--- src/rtl/comp_err_monitor_pkg.sv ---
// Shared definitions for the 4:2 approximate-compressor error monitor:
// sweep geometry, statistic widths and the FSM state encoding.
package comp_err_monitor_pkg;

   localparam int VEC_W   = 4;
   localparam int NUM_VEC = 16;
   localparam int ERR_W   = 3;
   localparam int SUM_W   = 7;

   typedef enum logic [2:0] {
      ST_IDLE   = 3'd0,
      ST_DRIVE  = 3'd1,
      ST_SETTLE = 3'd2,
      ST_SAMPLE = 3'd3,
      ST_DONE   = 3'd4
   } state_e;

   function automatic logic [ERR_W-1:0] abs_diff(input logic [ERR_W-1:0] x,
                                                 input logic [ERR_W-1:0] y);
      logic [ERR_W-1:0] r;
      if (x >= y) begin
         r = x - y;
      end else begin
         r = y - x;
      end
      return r;
   endfunction

endpackage

--- src/rtl/comp_err_monitor_calc.sv ---
// Combinational error of one compressor sample: |popcount(vec) - (2*C+S)|.
// Kept standalone so compressor benches can reuse it as a reference model.
module comp_err_calc
   import comp_err_monitor_pkg::*;
(
   input  logic [VEC_W-1:0] vec,
   input  logic             s,
   input  logic             c,
   output logic [ERR_W-1:0] e
);

   logic [ERR_W-1:0] exact_s;
   logic [ERR_W-1:0] approx_s;

   // Exact bit count versus the compressor's weighted outputs.
   always_comb begin
      exact_s  = {2'b00, vec[3]} + {2'b00, vec[2]} + {2'b00, vec[1]} + {2'b00, vec[0]};
      approx_s = {1'b0, c, s};
      e        = abs_diff(exact_s, approx_s);
   end

endmodule

--- src/rtl/comp_err_monitor.sv ---
// Sweeps all 16 {a,b,c,d} vectors through a compressor under test and
// accumulates error statistics of the returned S/C against the exact count.
module comp_err_monitor
   import comp_err_monitor_pkg::*;
#(
   parameter int SETTLE_CYCLES = 2,
   parameter int CNT_W         = 5
) (
   input  logic             clk,
   input  logic             rst_n,
   input  logic             start,
   output logic             a_o,
   output logic             b_o,
   output logic             c_o,
   output logic             d_o,
   input  logic             s_i,
   input  logic             c_i,
   output logic             busy,
   output logic             done,
   output logic [CNT_W-1:0] err_count,
   output logic [SUM_W-1:0] err_dist_sum,
   output logic [ERR_W-1:0] max_err,
   output logic [VEC_W-1:0] first_fail_vec,
   output logic             first_fail_vld
);

   localparam int SET_W = (SETTLE_CYCLES > 1) ? $clog2(SETTLE_CYCLES) : 1;
   localparam logic [SET_W-1:0] SET_LAST = SET_W'((SETTLE_CYCLES > 0) ? SETTLE_CYCLES - 1 : 0);
   localparam logic [VEC_W-1:0] LAST_VEC = VEC_W'(NUM_VEC - 1);

   state_e           state_q, state_d;
   logic [VEC_W-1:0] vec_q, vec_d;
   logic [SET_W-1:0] settle_q, settle_d;
   logic [VEC_W-1:0] abcd_q, abcd_d;
   logic             busy_q, busy_d;
   logic             done_q, done_d;
   logic [CNT_W-1:0] cnt_q, cnt_d;
   logic [SUM_W-1:0] sum_q, sum_d;
   logic [ERR_W-1:0] max_q, max_d;
   logic [VEC_W-1:0] ffv_q, ffv_d;
   logic             ffvld_q, ffvld_d;
   logic [ERR_W-1:0] e_s;

   comp_err_calc u_calc (
      .vec (vec_q),
      .s   (s_i),
      .c   (c_i),
      .e   (e_s)
   );

   // State, counters and statistics registers with synchronous active-low reset.
   always_ff @(posedge clk) begin
      if (!rst_n) begin
         state_q  <= ST_IDLE;
         vec_q    <= '0;
         settle_q <= '0;
         abcd_q   <= '0;
         busy_q   <= 1'b0;
         done_q   <= 1'b0;
         cnt_q    <= '0;
         sum_q    <= '0;
         max_q    <= '0;
         ffv_q    <= '0;
         ffvld_q  <= 1'b0;
      end else begin
         state_q  <= state_d;
         vec_q    <= vec_d;
         settle_q <= settle_d;
         abcd_q   <= abcd_d;
         busy_q   <= busy_d;
         done_q   <= done_d;
         cnt_q    <= cnt_d;
         sum_q    <= sum_d;
         max_q    <= max_d;
         ffv_q    <= ffv_d;
         ffvld_q  <= ffvld_d;
      end
   end

   // Next-state and next-statistics logic.
   always_comb begin
      state_d  = state_q;
      vec_d    = vec_q;
      settle_d = settle_q;
      abcd_d   = abcd_q;
      busy_d   = busy_q;
      done_d   = done_q;
      cnt_d    = cnt_q;
      sum_d    = sum_q;
      max_d    = max_q;
      ffv_d    = ffv_q;
      ffvld_d  = ffvld_q;
      case (state_q)
         ST_IDLE, ST_DONE: begin
            // done/busy lag the state by one edge so done rises one cycle after the last sample
            if (state_q == ST_DONE) begin
               busy_d = 1'b0;
               done_d = 1'b1;
            end else begin
               busy_d = 1'b0;
               done_d = 1'b0;
            end
            if (start) begin
               state_d = ST_DRIVE;
               vec_d   = '0;
               busy_d  = 1'b1;
               done_d  = 1'b0;
               cnt_d   = '0;
               sum_d   = '0;
               max_d   = '0;
               ffv_d   = '0;
               ffvld_d = 1'b0;
            end else begin
               state_d = state_q;
            end
         end
         ST_DRIVE: begin
            abcd_d   = vec_q;
            settle_d = '0;
            state_d  = (SETTLE_CYCLES == 0) ? ST_SAMPLE : ST_SETTLE;
         end
         ST_SETTLE: begin
            if (settle_q == SET_LAST) begin
               state_d = ST_SAMPLE;
            end else begin
               settle_d = settle_q + SET_W'(1);
            end
         end
         ST_SAMPLE: begin
            sum_d = sum_q + SUM_W'(e_s);
            if (e_s > max_q) begin
               max_d = e_s;
            end else begin
               max_d = max_q;
            end
            if (e_s != 3'd0) begin
               cnt_d = cnt_q + CNT_W'(1);
               if (!ffvld_q) begin
                  ffv_d   = vec_q;
                  ffvld_d = 1'b1;
               end else begin
                  ffv_d   = ffv_q;
               end
            end else begin
               cnt_d = cnt_q;
            end
            if (vec_q == LAST_VEC) begin
               state_d = ST_DONE;
            end else begin
               vec_d   = vec_q + VEC_W'(1);
               state_d = ST_DRIVE;
            end
         end
         default: begin
            state_d = ST_IDLE;
         end
      endcase
   end

   assign {a_o, b_o, c_o, d_o} = abcd_q;
   assign busy                 = busy_q;
   assign done                 = done_q;
   assign err_count            = cnt_q;
   assign err_dist_sum         = sum_q;
   assign max_err              = max_q;
   assign first_fail_vec       = ffv_q;
   assign first_fail_vld       = ffvld_q;

endmodule

--- config.mk ---
export PLATFORM = ihp-sg13g2
export DESIGN_NAME = comp_err_monitor
export DESIGN_NICKNAME = d
export VERILOG_FILES = /design/src/rtl/comp_err_monitor_pkg.sv /design/src/rtl/comp_err_monitor_calc.sv /design/src/rtl/comp_err_monitor.sv
export SDC_FILE = /design/constraint.sdc
export NUM_CORES = 1
export LEC_CHECK = 0
export ABC_CLOCK_PERIOD_IN_PS = 3400
export BUFFER_PORTS_ARGS = -buffer_cell sg13g2_buf_2
export CORE_UTILIZATION = 60
export DETAILED_ROUTE_END_ITERATION = 6
export GPL_ROUTABILITY_DRIVEN = 0
export PLACE_DENSITY = 0.84
export RECOVER_POWER = 50
export SKIP_CTS_REPAIR_TIMING = 1
export SLEW_MARGIN = 40
export SYNTH_ARGS = -nofsm -noshare
export SYNTH_HDL_FRONTEND = slang
export SYNTH_HIERARCHICAL = 1
export SYNTH_SLANG_ARGS = --single-unit
--- constraint.sdc ---
create_clock -name clk -period 3.4 [get_ports clk]
set_input_delay 0.17 -clock clk [delete_from_list [all_inputs] [get_ports clk]]
set_output_delay 0.17 -clock clk [all_outputs]
set_load 0.005 [all_outputs]
==> results of run 1 <==
## worst min-delay path: stages
cell	delay (ps)
sg13g2_buf_2	70
sg13g2_nand3b_1	90
sg13g2_a21oi_1	50
## worst min path at each step
| stage | endpoint | slack, ps | cells past startpoint |
|---|---|---|---|
| 5_1_grt | state_q[2] | 190 | 3 |
| 6_report | state_q[2] | 200 | 3 |
| 3_5_place_dp | first_fail_vec[3] | 290 | 2 |
| 2_1_floorplan | first_fail_vec[0] | 280 | 2 |
| 4_1_cts | state_q[2] | 190 | 3 |
| 3_3_place_gp | first_fail_vec[3] | 280 | 2 |
## cell families (layout without fill, tap and decap cells)
group	count (synthesis)	after routing	synth area share, %
buffers and inverters	31	81	7.40
DFF	34	34	43.5
AOI/OAI and AO/OA	57	57	14.5
muxes	7	7	3.32
xor gates and xnor gates	5	5	1.90
other	1	34	0.190
and+or+nand+nor	117	117	29.1
## cell usage in the layout, fill, tap and decap left out
cell | synthesis | layout
sg13g2_nor2_2 | 2 | 1
sg13g2_nand2b_1 | 12 | 12
sg13g2_a21o_1 | 1 | 1
sg13g2_buf_2 | 3 | 4
sg13g2_nand3_1 | 14 | 14
sg13g2_nor2b_1 | 6 | 6
sg13g2_and3_1 | 3 | 3
sg13g2_a221oi_1 | 4 | 4
sg13g2_and2_1 | 7 | 7
sg13g2_tiehi | 1 | 34
sg13g2_nand2_1 | 21 | 21
sg13g2_nor3_1 | 8 | 8
sg13g2_nor3_2 | 2 | 2
sg13g2_nor2_1 | 12 | 13
sg13g2_nand3b_1 | 3 | 3
sg13g2_mux2_1 | 7 | 7
sg13g2_xnor2_1 | 5 | 5
sg13g2_inv_1 | 18 | 24
sg13g2_or4_1 | 5 | 5
sg13g2_a22oi_1 | 8 | 8
sg13g2_o21ai_1 | 23 | 23
sg13g2_buf_4 | 2 | 9
sg13g2_and4_1 | 2 | 2
sg13g2_buf_1 | 5 | 44
sg13g2_nand4_1 | 9 | 9
sg13g2_nor2b_2 | 2 | 2
sg13g2_or2_1 | 4 | 4
sg13g2_a21oi_1 | 21 | 21
sg13g2_dfrbpq_1 | 34 | 34
sg13g2_or3_1 | 1 | 1
sg13g2_nor4_1 | 4 | 4
## state kept, by name (all words and copies together), names as in the netlist
name	cells
abcd_q	4
busy	1
done	1
err_count	5
err_dist_sum	7
first_fail_vec	4
first_fail_vld	1
max_err	3
settle_q	1
state_q	3
vec_q	4
## area by class of cell
cell class                      instances  area [µm²]
Multi-Input combinational cell        186        1870
Clock inverter                          6        32.7
Sequential cell                        34        1670
Inverter                               18        98.0
Fill cell                             309        1590
Tie cell                               34         247
Clock buffer                            9         131
Timing Repair Buffer                   48         356
## per-layer routing
| metal | up-vias | wire length (µm) | global-route usage, % |
|---|---|---|---|
| Metal5 | - | 0 | 0 |
| Metal4 | 0 | 278 | 0 |
| Metal3 | 72 | 2960 | 11.1 |
| Metal2 | 910 | 3520 | 20.0 |
| Metal1 | 1043 | - | - |
## through the flow
| stage | utilization (%) | setup WS (ps) | power (W) |
|---|---|---|---|
| final | 73.4 | 1380 | 0.000826 |
| after global routing | 73.4 | 1240 | 0.000857 |
| after CTS | 74.3 | 1410 | 0.000832 |
| after detailed placement | 71.5 | 1430 | 0.000630 |
| after global placement | 71.5 | 1500 | 0.000629 |
| after floorplan | - | 1730 | 0.000617 |
## where the power goes
part	internal (W)	switching, W
registers	0.000549	0.00000441
clock network	0.000102	0.0000994
logic	0.0000253	0.0000448
total	0.000677	0.000149
==> impl_summary.txt, run 1 <==
----------------------------------------------------
[STA]
  Minimum period implied by the final worst setup slack ... 2020 ps
  Post-route fraction of the period consumed by the critical path ... 59.5%
  Final-layout setup total negative slack ... 0 ps
  Unrepaired setup endpoints after global routing ... no
  Max-fanout violation count ... 0
  F_max ... 494 MHz
  Hold Fails Final Rpt ... 0
  Worst relative slew slack ... 83.8%
  Count of pins over their slew limit ... 0
  Actual transition at the worst max-transition pin ... 405 ps
  Skew final ... 5.48 ps
  Fin Hold WS ... 198 ps
  Setup Viol. Count Final ... 0

[Floorplanning]
  Total I/O pin count ... 31
  Core ar. ... 0.00599 mm²
  Count of inserted tapcells ... 0
  Width of the die ... 115 µm
  Row count ... 20
  Effective utilization at floorplan ... 63.9%
  Overall die area ... 0.0132 mm²
  Die Span Y ... 115 µm

[Worst setup path]
  Delay of the slowest cell on the worst path ... 350 ps
  CP endpoint kind ... register
  Number of cells on the worst reg-to-reg path ... 10
  Worst R2R Start ... vec_q[3]
  Start point of the critical path ... vec_q[3]
  Arrival time at the worst endpoint ... 2130 ps
  End of the worst register-to-register path ... err_dist_sum[6]
  Slowest stage cell on the critical path ... sg13g2_a221oi_1
  FF-to-FF setup slack ... 1380 ps
  Required @ worst endpoint ... 3510 ps
  Sort of element at the start of the critical path ... register
  Worst setup path endpoint ... err_dist_sum[6]
  Worst Path Max Fanout ... 8
  Kind of critical path ... reg -> reg
  Number of buffers and inverters on the critical path ... 1
  Cell chain of the critical path ... buf_1 -> xnor2_1 -> o21ai_1 -> a221oi_1 -> nor2b_1 -> or3_1 -> or2_1 -> a221oi_1 -> nor4_1 -> mux2_1
  Worst path top cell family by delay ... simple AND/OR/NAND/NOR gates
  Worst path most repeated cell ... sg13g2_a221oi_1
  Logic depth of the worst path, buffers included ... 10

[Flow run]
  # Max-Cap Violations ... 0

[Yosys]
  Synthesis-stage register bit count ... 34
  Share of the synthesized area in the top cell type ... 43.5%
  Average cell area after synthesis ... 15.2 µm²
  Mapped Area ... 0.00383 mm²
  Synth area leader ... sg13g2_dfrbpq_1
  Gate count after technology mapping ... 252
  Yosys warning total ... 4
  Seq/Total Area, Yosys ... 43.5%
  Synth unique cells ... 33
  Most frequent cells after synthesis ... sg13g2_dfrbpq_1 (34), sg13g2_o21ai_1 (23), sg13g2_a21oi_1 (21), sg13g2_nand2_1 (21), sg13g2_inv_1 (18)
  Library cell with the highest instance count after synthesis ... sg13g2_dfrbpq_1
  Prevailing post-synth register cell ... sg13g2_dfrbpq_1
  Synth area leaders ... sg13g2_dfrbpq_1 (44%), sg13g2_o21ai_1 (5.5%), sg13g2_a21oi_1 (5.0%), sg13g2_nand2_1 (4.0%), sg13g2_mux2_1 (3.3%)

[Power and ir drop]
  Max rail drop VDD ... 1630 µV
  Leak Pwr ... 112 nW
  Power per unit of standard cell area ... 188 mW/mm²

[Global routing]
  Initial antenna violation count ... 0
  Wire length of the first global-routing pass ... 11,000 µm
  Vias in the first global route ... 1,849
  Remaining global-route overflow ... 0
  Pin count of the biggest net entering global routing ... 9
  Global-route usage over all layers ... 7.51%

[Min path]
  Path category of the worst min-delay check ... in -> reg
  Hold wc startpoint ... start

[Final layout]
  Ant. Diodes ... 0
  Final Instance Count excl. Fillers ... 335
  Fin area ... 0.00440 mm²
  Final layout net count ... 336
  Area overhead of the layout relative to synthesis ... 14.9%
  Share of layout cells above drive strength 1 ... 5.37%

[Clocking]
  Clock slew at the register clock pins of the worst setup and hold paths ... 40 ps
  Clock tree from TritonCTS ... built
  Clock sink total ... 34
  Worst-Skew Late Latency ... 220 ps
  # H-tree levels ... 3
  TritonCTS buffer count ... 9
  Library cell used as clock root buffer ... sg13g2_buf_4
  Max Root-Sink Buffers ... 2

[Route]
  Final antenna-violating net count ... 0
  Wirelength per Cell ... 20.2 µm
  Post-detailed-routing wire length ... 6760 µm
  Drt initial violations ... 156
  Number of vias per cell after detailed routing ... 6.04
  Vias ... 2,025
  Drt first pass iters ... 4
  Post-route DRC ... 0

[Outcome]
  Result of the run ... finished, final reports clean

[Placed design]
  Dpl cell area ... 0.00428 mm²
  # port buffers ... 30
  Cell Count Post-Placement ... 320
  Sum of net half-perimeters after detailed placement ... 5160 µm

----------------------------------------------------
(Power assumes the default switching activity.)
==> run 2, diff against run 1 <==
ABC_CLOCK_PERIOD_IN_PS = 1810   (was 3400)
CORE_UTILIZATION = 52   (was 60)
PLACE_DENSITY = 0.77   (was 0.84)
clock period = 1.81 ns   (was 3.4 ns; I/O delays follow)
==> run 2 against run 1 <==
Hold slack worse by 74 ps. Core utilization is 11 points lower. Cell area is 1.7% higher. Largest cell class unchanged. Routed wire length is 3.3% higher. Clock power is 88% higher. Die area is 11% higher. First-iteration DRC count is 6.4% higher. Sequential share of layout area is 0.62 points lower. Critical endpoint unchanged. Flip-flop and latch count stayed put. Clock skew is 2.4 ps higher.
==> impl_summary.txt, run 2 (synthesized netlist as in run 1, its figures left out) <==
----------------------------------------------------
[STA]
  Worst relative slew slack ... 85.0%
  Minimum period implied by the final worst setup slack ... 1770 ps
  PnR worst setup slack ... 40.1 ps
  Count of pins over their slew limit ... 0
  Actual transition at the worst max-transition pin ... 377 ps
  Skew final ... 7.84 ps
  Post-route fraction of the period consumed by the critical path ... 97.8%
  Max-fanout violation count ... 0
  F_max ... 565 MHz
  Hold Fails Final Rpt ... 0
  Setup Viol. Count Final ... 0

[Worst setup path]
  Kind of critical path ... reg -> reg
  Number of buffers and inverters on the critical path ... 3
  Worst path most repeated cell ... sg13g2_buf_2
  Delay of the slowest cell on the worst path ... 200 ps
  Worst Path Max Fanout ... 7
  Arrival time at the worst endpoint ... 1890 ps
  Worst path top cell family by delay ... simple AND/OR/NAND/NOR gates
  Required @ worst endpoint ... 1930 ps
  Cell chain of the critical path ... buf_1 -> buf_2 -> nand4_1 -> a21oi_1 -> or3_1 -> or2_1 -> a221oi_1 -> buf_2 -> nor4_1 -> mux2_1
  Slowest stage cell on the critical path ... sg13g2_nor4_1
  Sort of element at the start of the critical path ... register
  CP endpoint kind ... register

[Clocking]
  Max Root-Sink Buffers ... 2
  Worst-Skew Late Latency ... 230 ps
  Clock slew at the register clock pins of the worst setup and hold paths ... 50 ps
  Clock tree from TritonCTS ... built
  # H-tree levels ... 3
  TritonCTS buffer count ... 9
  Clock sink total ... 34
  Library cell used as clock root buffer ... sg13g2_buf_4

[Final layout]
  Total area of sequential cells ... 0.00167 mm²
  Fin area ... 0.00447 mm²
  Final layout net count ... 344
  Share of layout cells above drive strength 1 ... 6.12%
  Area overhead of the layout relative to synthesis ... 16.8%
  Leading cell type in the layout, fill and taps excluded ... sg13g2_buf_1
  Ant. Diodes ... 0
  Fillcell total ... 403
  Number of flip-flops in the largest register ... 7
  Most frequent cells in the layout ... sg13g2_buf_1 (49), sg13g2_dfrbpq_1 (34), sg13g2_tiehi (34)
  Footprint of the multi-input gates ... 0.00187 mm²
  Utilization after layout ... 62.9%

[Global routing]
  Initial antenna violation count ... 0
  Remaining global-route overflow ... 0
  Wire length of the first global-routing pass ... 11,300 µm
  Pin count of the biggest net entering global routing ... 9
  Global-route usage over all layers ... 6.90%
  Vias in the first global route ... 1,982

[Placed design]
  Sum of net half-perimeters after detailed placement ... 5180 µm
  Worst slack after detailed placement ... 25.0 ps
  # port buffers ... 30
  Dpl cell area ... 0.00434 mm²

[Floorplanning]
  Die Span Y ... 121 µm
  Count of inserted tapcells ... 0
  Overall die area ... 0.0146 mm²
  Effective utilization at floorplan ... 53.9%
  Row count ... 22
  Core ar. ... 0.00711 mm²
  Width of the die ... 121 µm
  Total I/O pin count ... 31

[Route]
  Final antenna-violating net count ... 0
  Number of vias per cell after detailed routing ... 5.88
  Drt first pass iters ... 6
  Post-detailed-routing wire length ... 6990 µm
  Post-route DRC ... 0
  Drt initial violations ... 166
  Vias ... 2,017
  Wirelength per Cell ... 20.4 µm

[Power and ir drop]
  Leak Pwr ... 175 nW
  Max rail drop VDD ... 2790 µV
  Power per unit of standard cell area ... 348 mW/mm²

[Min path]
  Path category of the worst min-delay check ... in -> reg

[Flow run]
  # Max-Cap Violations ... 0

[Outcome]
  Result of the run ... finished, final reports clean

----------------------------------------------------
run 2: layer usage:
layer,up-vias,routed length (µm),track usage [%]
Metal2,906,3680,17.7
Metal4,0,179,0
Metal5,-,0,0
Metal1,1062,-,-
Metal3,49,3130,10.7
run 2: stage by stage:
| step | setup TNS, ps | hold slack [ps] | total power [W] | instances |
|---|---|---|---|---|
| 2_1_floorplan | 0 | 243 | 0.00116 | 285 |
| 3_3_place_gp | 0 | 286 | 0.00118 | 327 |
| 3_5_place_dp | 0 | 289 | 0.00118 | 327 |
| 4_1_cts | 0 | 114 | 0.00156 | 342 |
| 5_1_grt | -143 | 117 | 0.00161 | 343 |
| 6_report | 0 | 124 | 0.00155 | 343 |
run 2: final timing paths:
| path | from | endpoint | slack (ps) | cells past startpoint |
|---|---|---|---|---|
| worst max-delay path | vec_q[1] | err_dist_sum[6] | 40 | 10 |
| worst min register to register | first_fail_vec[0] | first_fail_vec[0] | 300 | 2 |
| worst max register to register | vec_q[1] | err_dist_sum[6] | 40 | 10 |
| worst min-delay path | start | done | 120 | 3 |
run 2: worst register-to-register path, delay by kind of cell, from the launching register on:
family / cells / stage delay [ps]
simple gates: 4 / 640
flops: 1 / 190
buf+inv: 3 / 420
compound gates: 2 / 220
mux: 1 / 200
run 2: area by class of cell:
class	instances	share of cell area, %
repair buffers	56	9.50
clock buffers	9	2.92
multi-input cells	186	41.9
flip-flops and latches	34	37.3
clock inverters	6	0.731
tie cells	34	5.52
inverters	18	2.19
run 2: power by group:
group / internal [W] / switching [W]
Sequential: 0.00103 / 0.0000104
Clock: 0.000192 / 0.000187
Combinational: 0.0000490 / 0.0000825
==> run 3, diff against run 2 <==
CTS_CLUSTER_DIAMETER = 100   (was not set)
SETUP_SLACK_MARGIN = 0.1   (was not set)
==> run 3 against run 2 <==
Clock power hardly changed. Power is 0.26% higher. Hold slack worse by 2.5 ps. Sequential share of layout area is 0.42 points lower. Cell count is 0.87% higher. Critical path type unchanged. Sequential power hardly changed. Flip-flop and latch count stayed put. Largest power group unchanged. First-iteration DRC count is 2.4% lower. Cell area is 1.3% higher.
==> impl_summary.txt, run 3 (synthesized netlist as in run 1, its figures left out) <==
----------------------------------------------------
[Final layout]
  Ant. Diodes ... 0
  Total area of sequential cells ... 0.00167 mm²
  Most frequent cells in the layout ... sg13g2_buf_1 (49), sg13g2_tiehi (34), sg13g2_dfrbpq_1 (33)
  Number of flip-flops in the largest register ... 7
  Fillcell total ... 391
  Area overhead of the layout relative to synthesis ... 18.3%
  Share of layout cells above drive strength 1 ... 7.80%
  Final layout net count ... 347
  Leading cell type in the layout, fill and taps excluded ... sg13g2_buf_1
  Footprint of the multi-input gates ... 0.00189 mm²
  Utilization after layout ... 63.7%

[Global routing]
  Wire length of the first global-routing pass ... 11,300 µm
  Remaining global-route overflow ... 0
  Global-route usage over all layers ... 6.90%
  Pin count of the biggest net entering global routing ... 9
  Initial antenna violation count ... 0
  Vias in the first global route ... 1,982

[Min path]
  Terminating pin of the worst hold path ... done
  Hold wc startpoint ... start
  Path category of the worst min-delay check ... in -> reg
  Number of cells on the worst hold path ... 3

[Worst setup path]
  Number of cells on the worst reg-to-reg path ... 10
  Required @ worst endpoint ... 1930 ps
  Sort of element at the start of the critical path ... register
  Worst Path Max Fanout ... 7
  Kind of critical path ... reg -> reg
  Worst R2R Start ... vec_q[1]
  Arrival time at the worst endpoint ... 1800 ps
  CP endpoint kind ... register
  FF-to-FF setup slack ... 130 ps
  End of the worst register-to-register path ... err_dist_sum[6]

[Floorplanning]
  Overall die area ... 0.0146 mm²
  Effective utilization at floorplan ... 53.9%
  Width of the die ... 121 µm
  Count of inserted tapcells ... 0
  Die Span Y ... 121 µm
  Row count ... 22
  Total I/O pin count ... 31
  Core ar. ... 0.00711 mm²

[STA]
  Skew final ... 8.07 ps
  Max-fanout violation count ... 0
  Final-layout setup total negative slack ... 0 ps
  Worst relative slew slack ... 85.0%
  Count of pins over their slew limit ... 0
  Post-route fraction of the period consumed by the critical path ... 92.9%
  Hold Fails Final Rpt ... 0
  Unrepaired setup endpoints after global routing ... no
  Actual transition at the worst max-transition pin ... 376 ps
  Minimum period implied by the final worst setup slack ... 1680 ps
  Setup Viol. Count Final ... 0
  F_max ... 595 MHz

[Power and ir drop]
  Int Pwr ... 0.00127 W
  Clock Power Share ... 24.5%
  Net load switching power ... 0.000283 W
  Power per unit of standard cell area ... 344 mW/mm²
  Max rail drop VDD ... 2790 µV
  Switching Fraction ... 18.2%
  Leak Pwr ... 174 nW
  Share of total power in combinational logic ... 8.6%
  Part of the total power dissipated in sequential elements ... 67.0%

[Placed design]
  Sum of net half-perimeters after detailed placement ... 5180 µm
  # port buffers ... 30

[Clocking]
  Clock sink total ... 34
  # H-tree levels ... 3
  Max Root-Sink Buffers ... 2
  Library cell used as clock root buffer ... sg13g2_buf_4
  Clock slew at the register clock pins of the worst setup and hold paths ... 50 ps
  TritonCTS buffer count ... 9
  Worst-Skew Late Latency ... 230 ps
  Clock tree from TritonCTS ... built

[Route]
  Post-route DRC ... 0
  Vias ... 2,056
  Final antenna-violating net count ... 0
  Number of vias per cell after detailed routing ... 5.94
  Drt initial violations ... 162
  Post-detailed-routing wire length ... 7070 µm
  Wirelength per Cell ... 20.4 µm
  Drt first pass iters ... 4

[Flow run]
  # Max-Cap Violations ... 0

[Outcome]
  Result of the run ... finished, final reports clean

----------------------------------------------------
[run 3: changes by cell type in the layout (fill, tap and decap cells not counted), sizes merged]
cell,previous run,this run
buf,65,68
[run 3: layout make-up]
class | instances | share of cell area, %
multi-input combinational | 186 | 41.8
tie | 34 | 5.45
sequential | 34 | 36.8
timing repair buffer | 59 | 10.1
clock inverter | 6 | 0.722
clock buffer | 9 | 2.89
inverter | 18 | 2.17
[run 3: how the worst max path moves through the flow]
| stage | from | cells past startpoint | end |
|---|---|---|---|
| detailed placement | vec_q[1] | 8 | err_dist_sum[6] |
| global route | vec_q[1] | 10 | err_dist_sum[5] |
| global placement | vec_q[1] | 8 | err_dist_sum[6] |
| floorplan | vec_q[1] | 9 | err_dist_sum[6] |
| CTS | vec_q[1] | 8 | err_dist_sum[6] |
| finish | vec_q[1] | 10 | err_dist_sum[6] |
[run 3: power groups by stage]
| stage | sequential [W] | combinational (W) | clock (W) |
|---|---|---|---|
| 2_1_floorplan | 0.00105 | 0.000110 | 0 |
| 3_3_place_gp | 0.00106 | 0.000128 | 0 |
| 3_5_place_dp | 0.00106 | 0.000130 | 0 |
| 4_1_cts | 0.00104 | 0.000130 | 0.000390 |
| 5_1_grt | 0.00104 | 0.000148 | 0.000426 |
| 6_report | 0.00104 | 0.000134 | 0.000381 |
[run 3: critical path: stages (launching register included)]
cell	delay (ps)
sg13g2_dfrbpq_1	190
sg13g2_buf_4	110
sg13g2_buf_2	100
sg13g2_nand4_1	180
sg13g2_a21oi_1	170
sg13g2_or3_1	170
sg13g2_or2_1	100
sg13g2_a221oi_1	70
sg13g2_buf_2	130
sg13g2_nor4_2	160
sg13g2_mux2_1	190
[run 3: metal layers]
metal,vias to the layer above,share of wire [%],GRT usage [%],wire length [µm]
Metal5,-,0,0,0
Metal4,0,3.6,0,251
Metal3,62,45,10.7,3150
Metal2,927,52,17.7,3670
Metal1,1067,-,-,-
[run 3: metrics by stage]
stage | area [µm²] | instances | hold WS, ps | setup slack, ps | power, W
5_1_grt | 4530 | 346 | 117 | 40.8 | 0.00162
3_5_place_dp | 4340 | 327 | 289 | 25.0 | 0.00118
2_1_floorplan | 4070 | 285 | 243 | 141 | 0.00116
6_report | 4530 | 346 | 121 | 128 | 0.00156
3_3_place_gp | 4340 | 327 | 286 | 60.4 | 0.00118
4_1_cts | 4510 | 342 | 114 | 12.5 | 0.00156
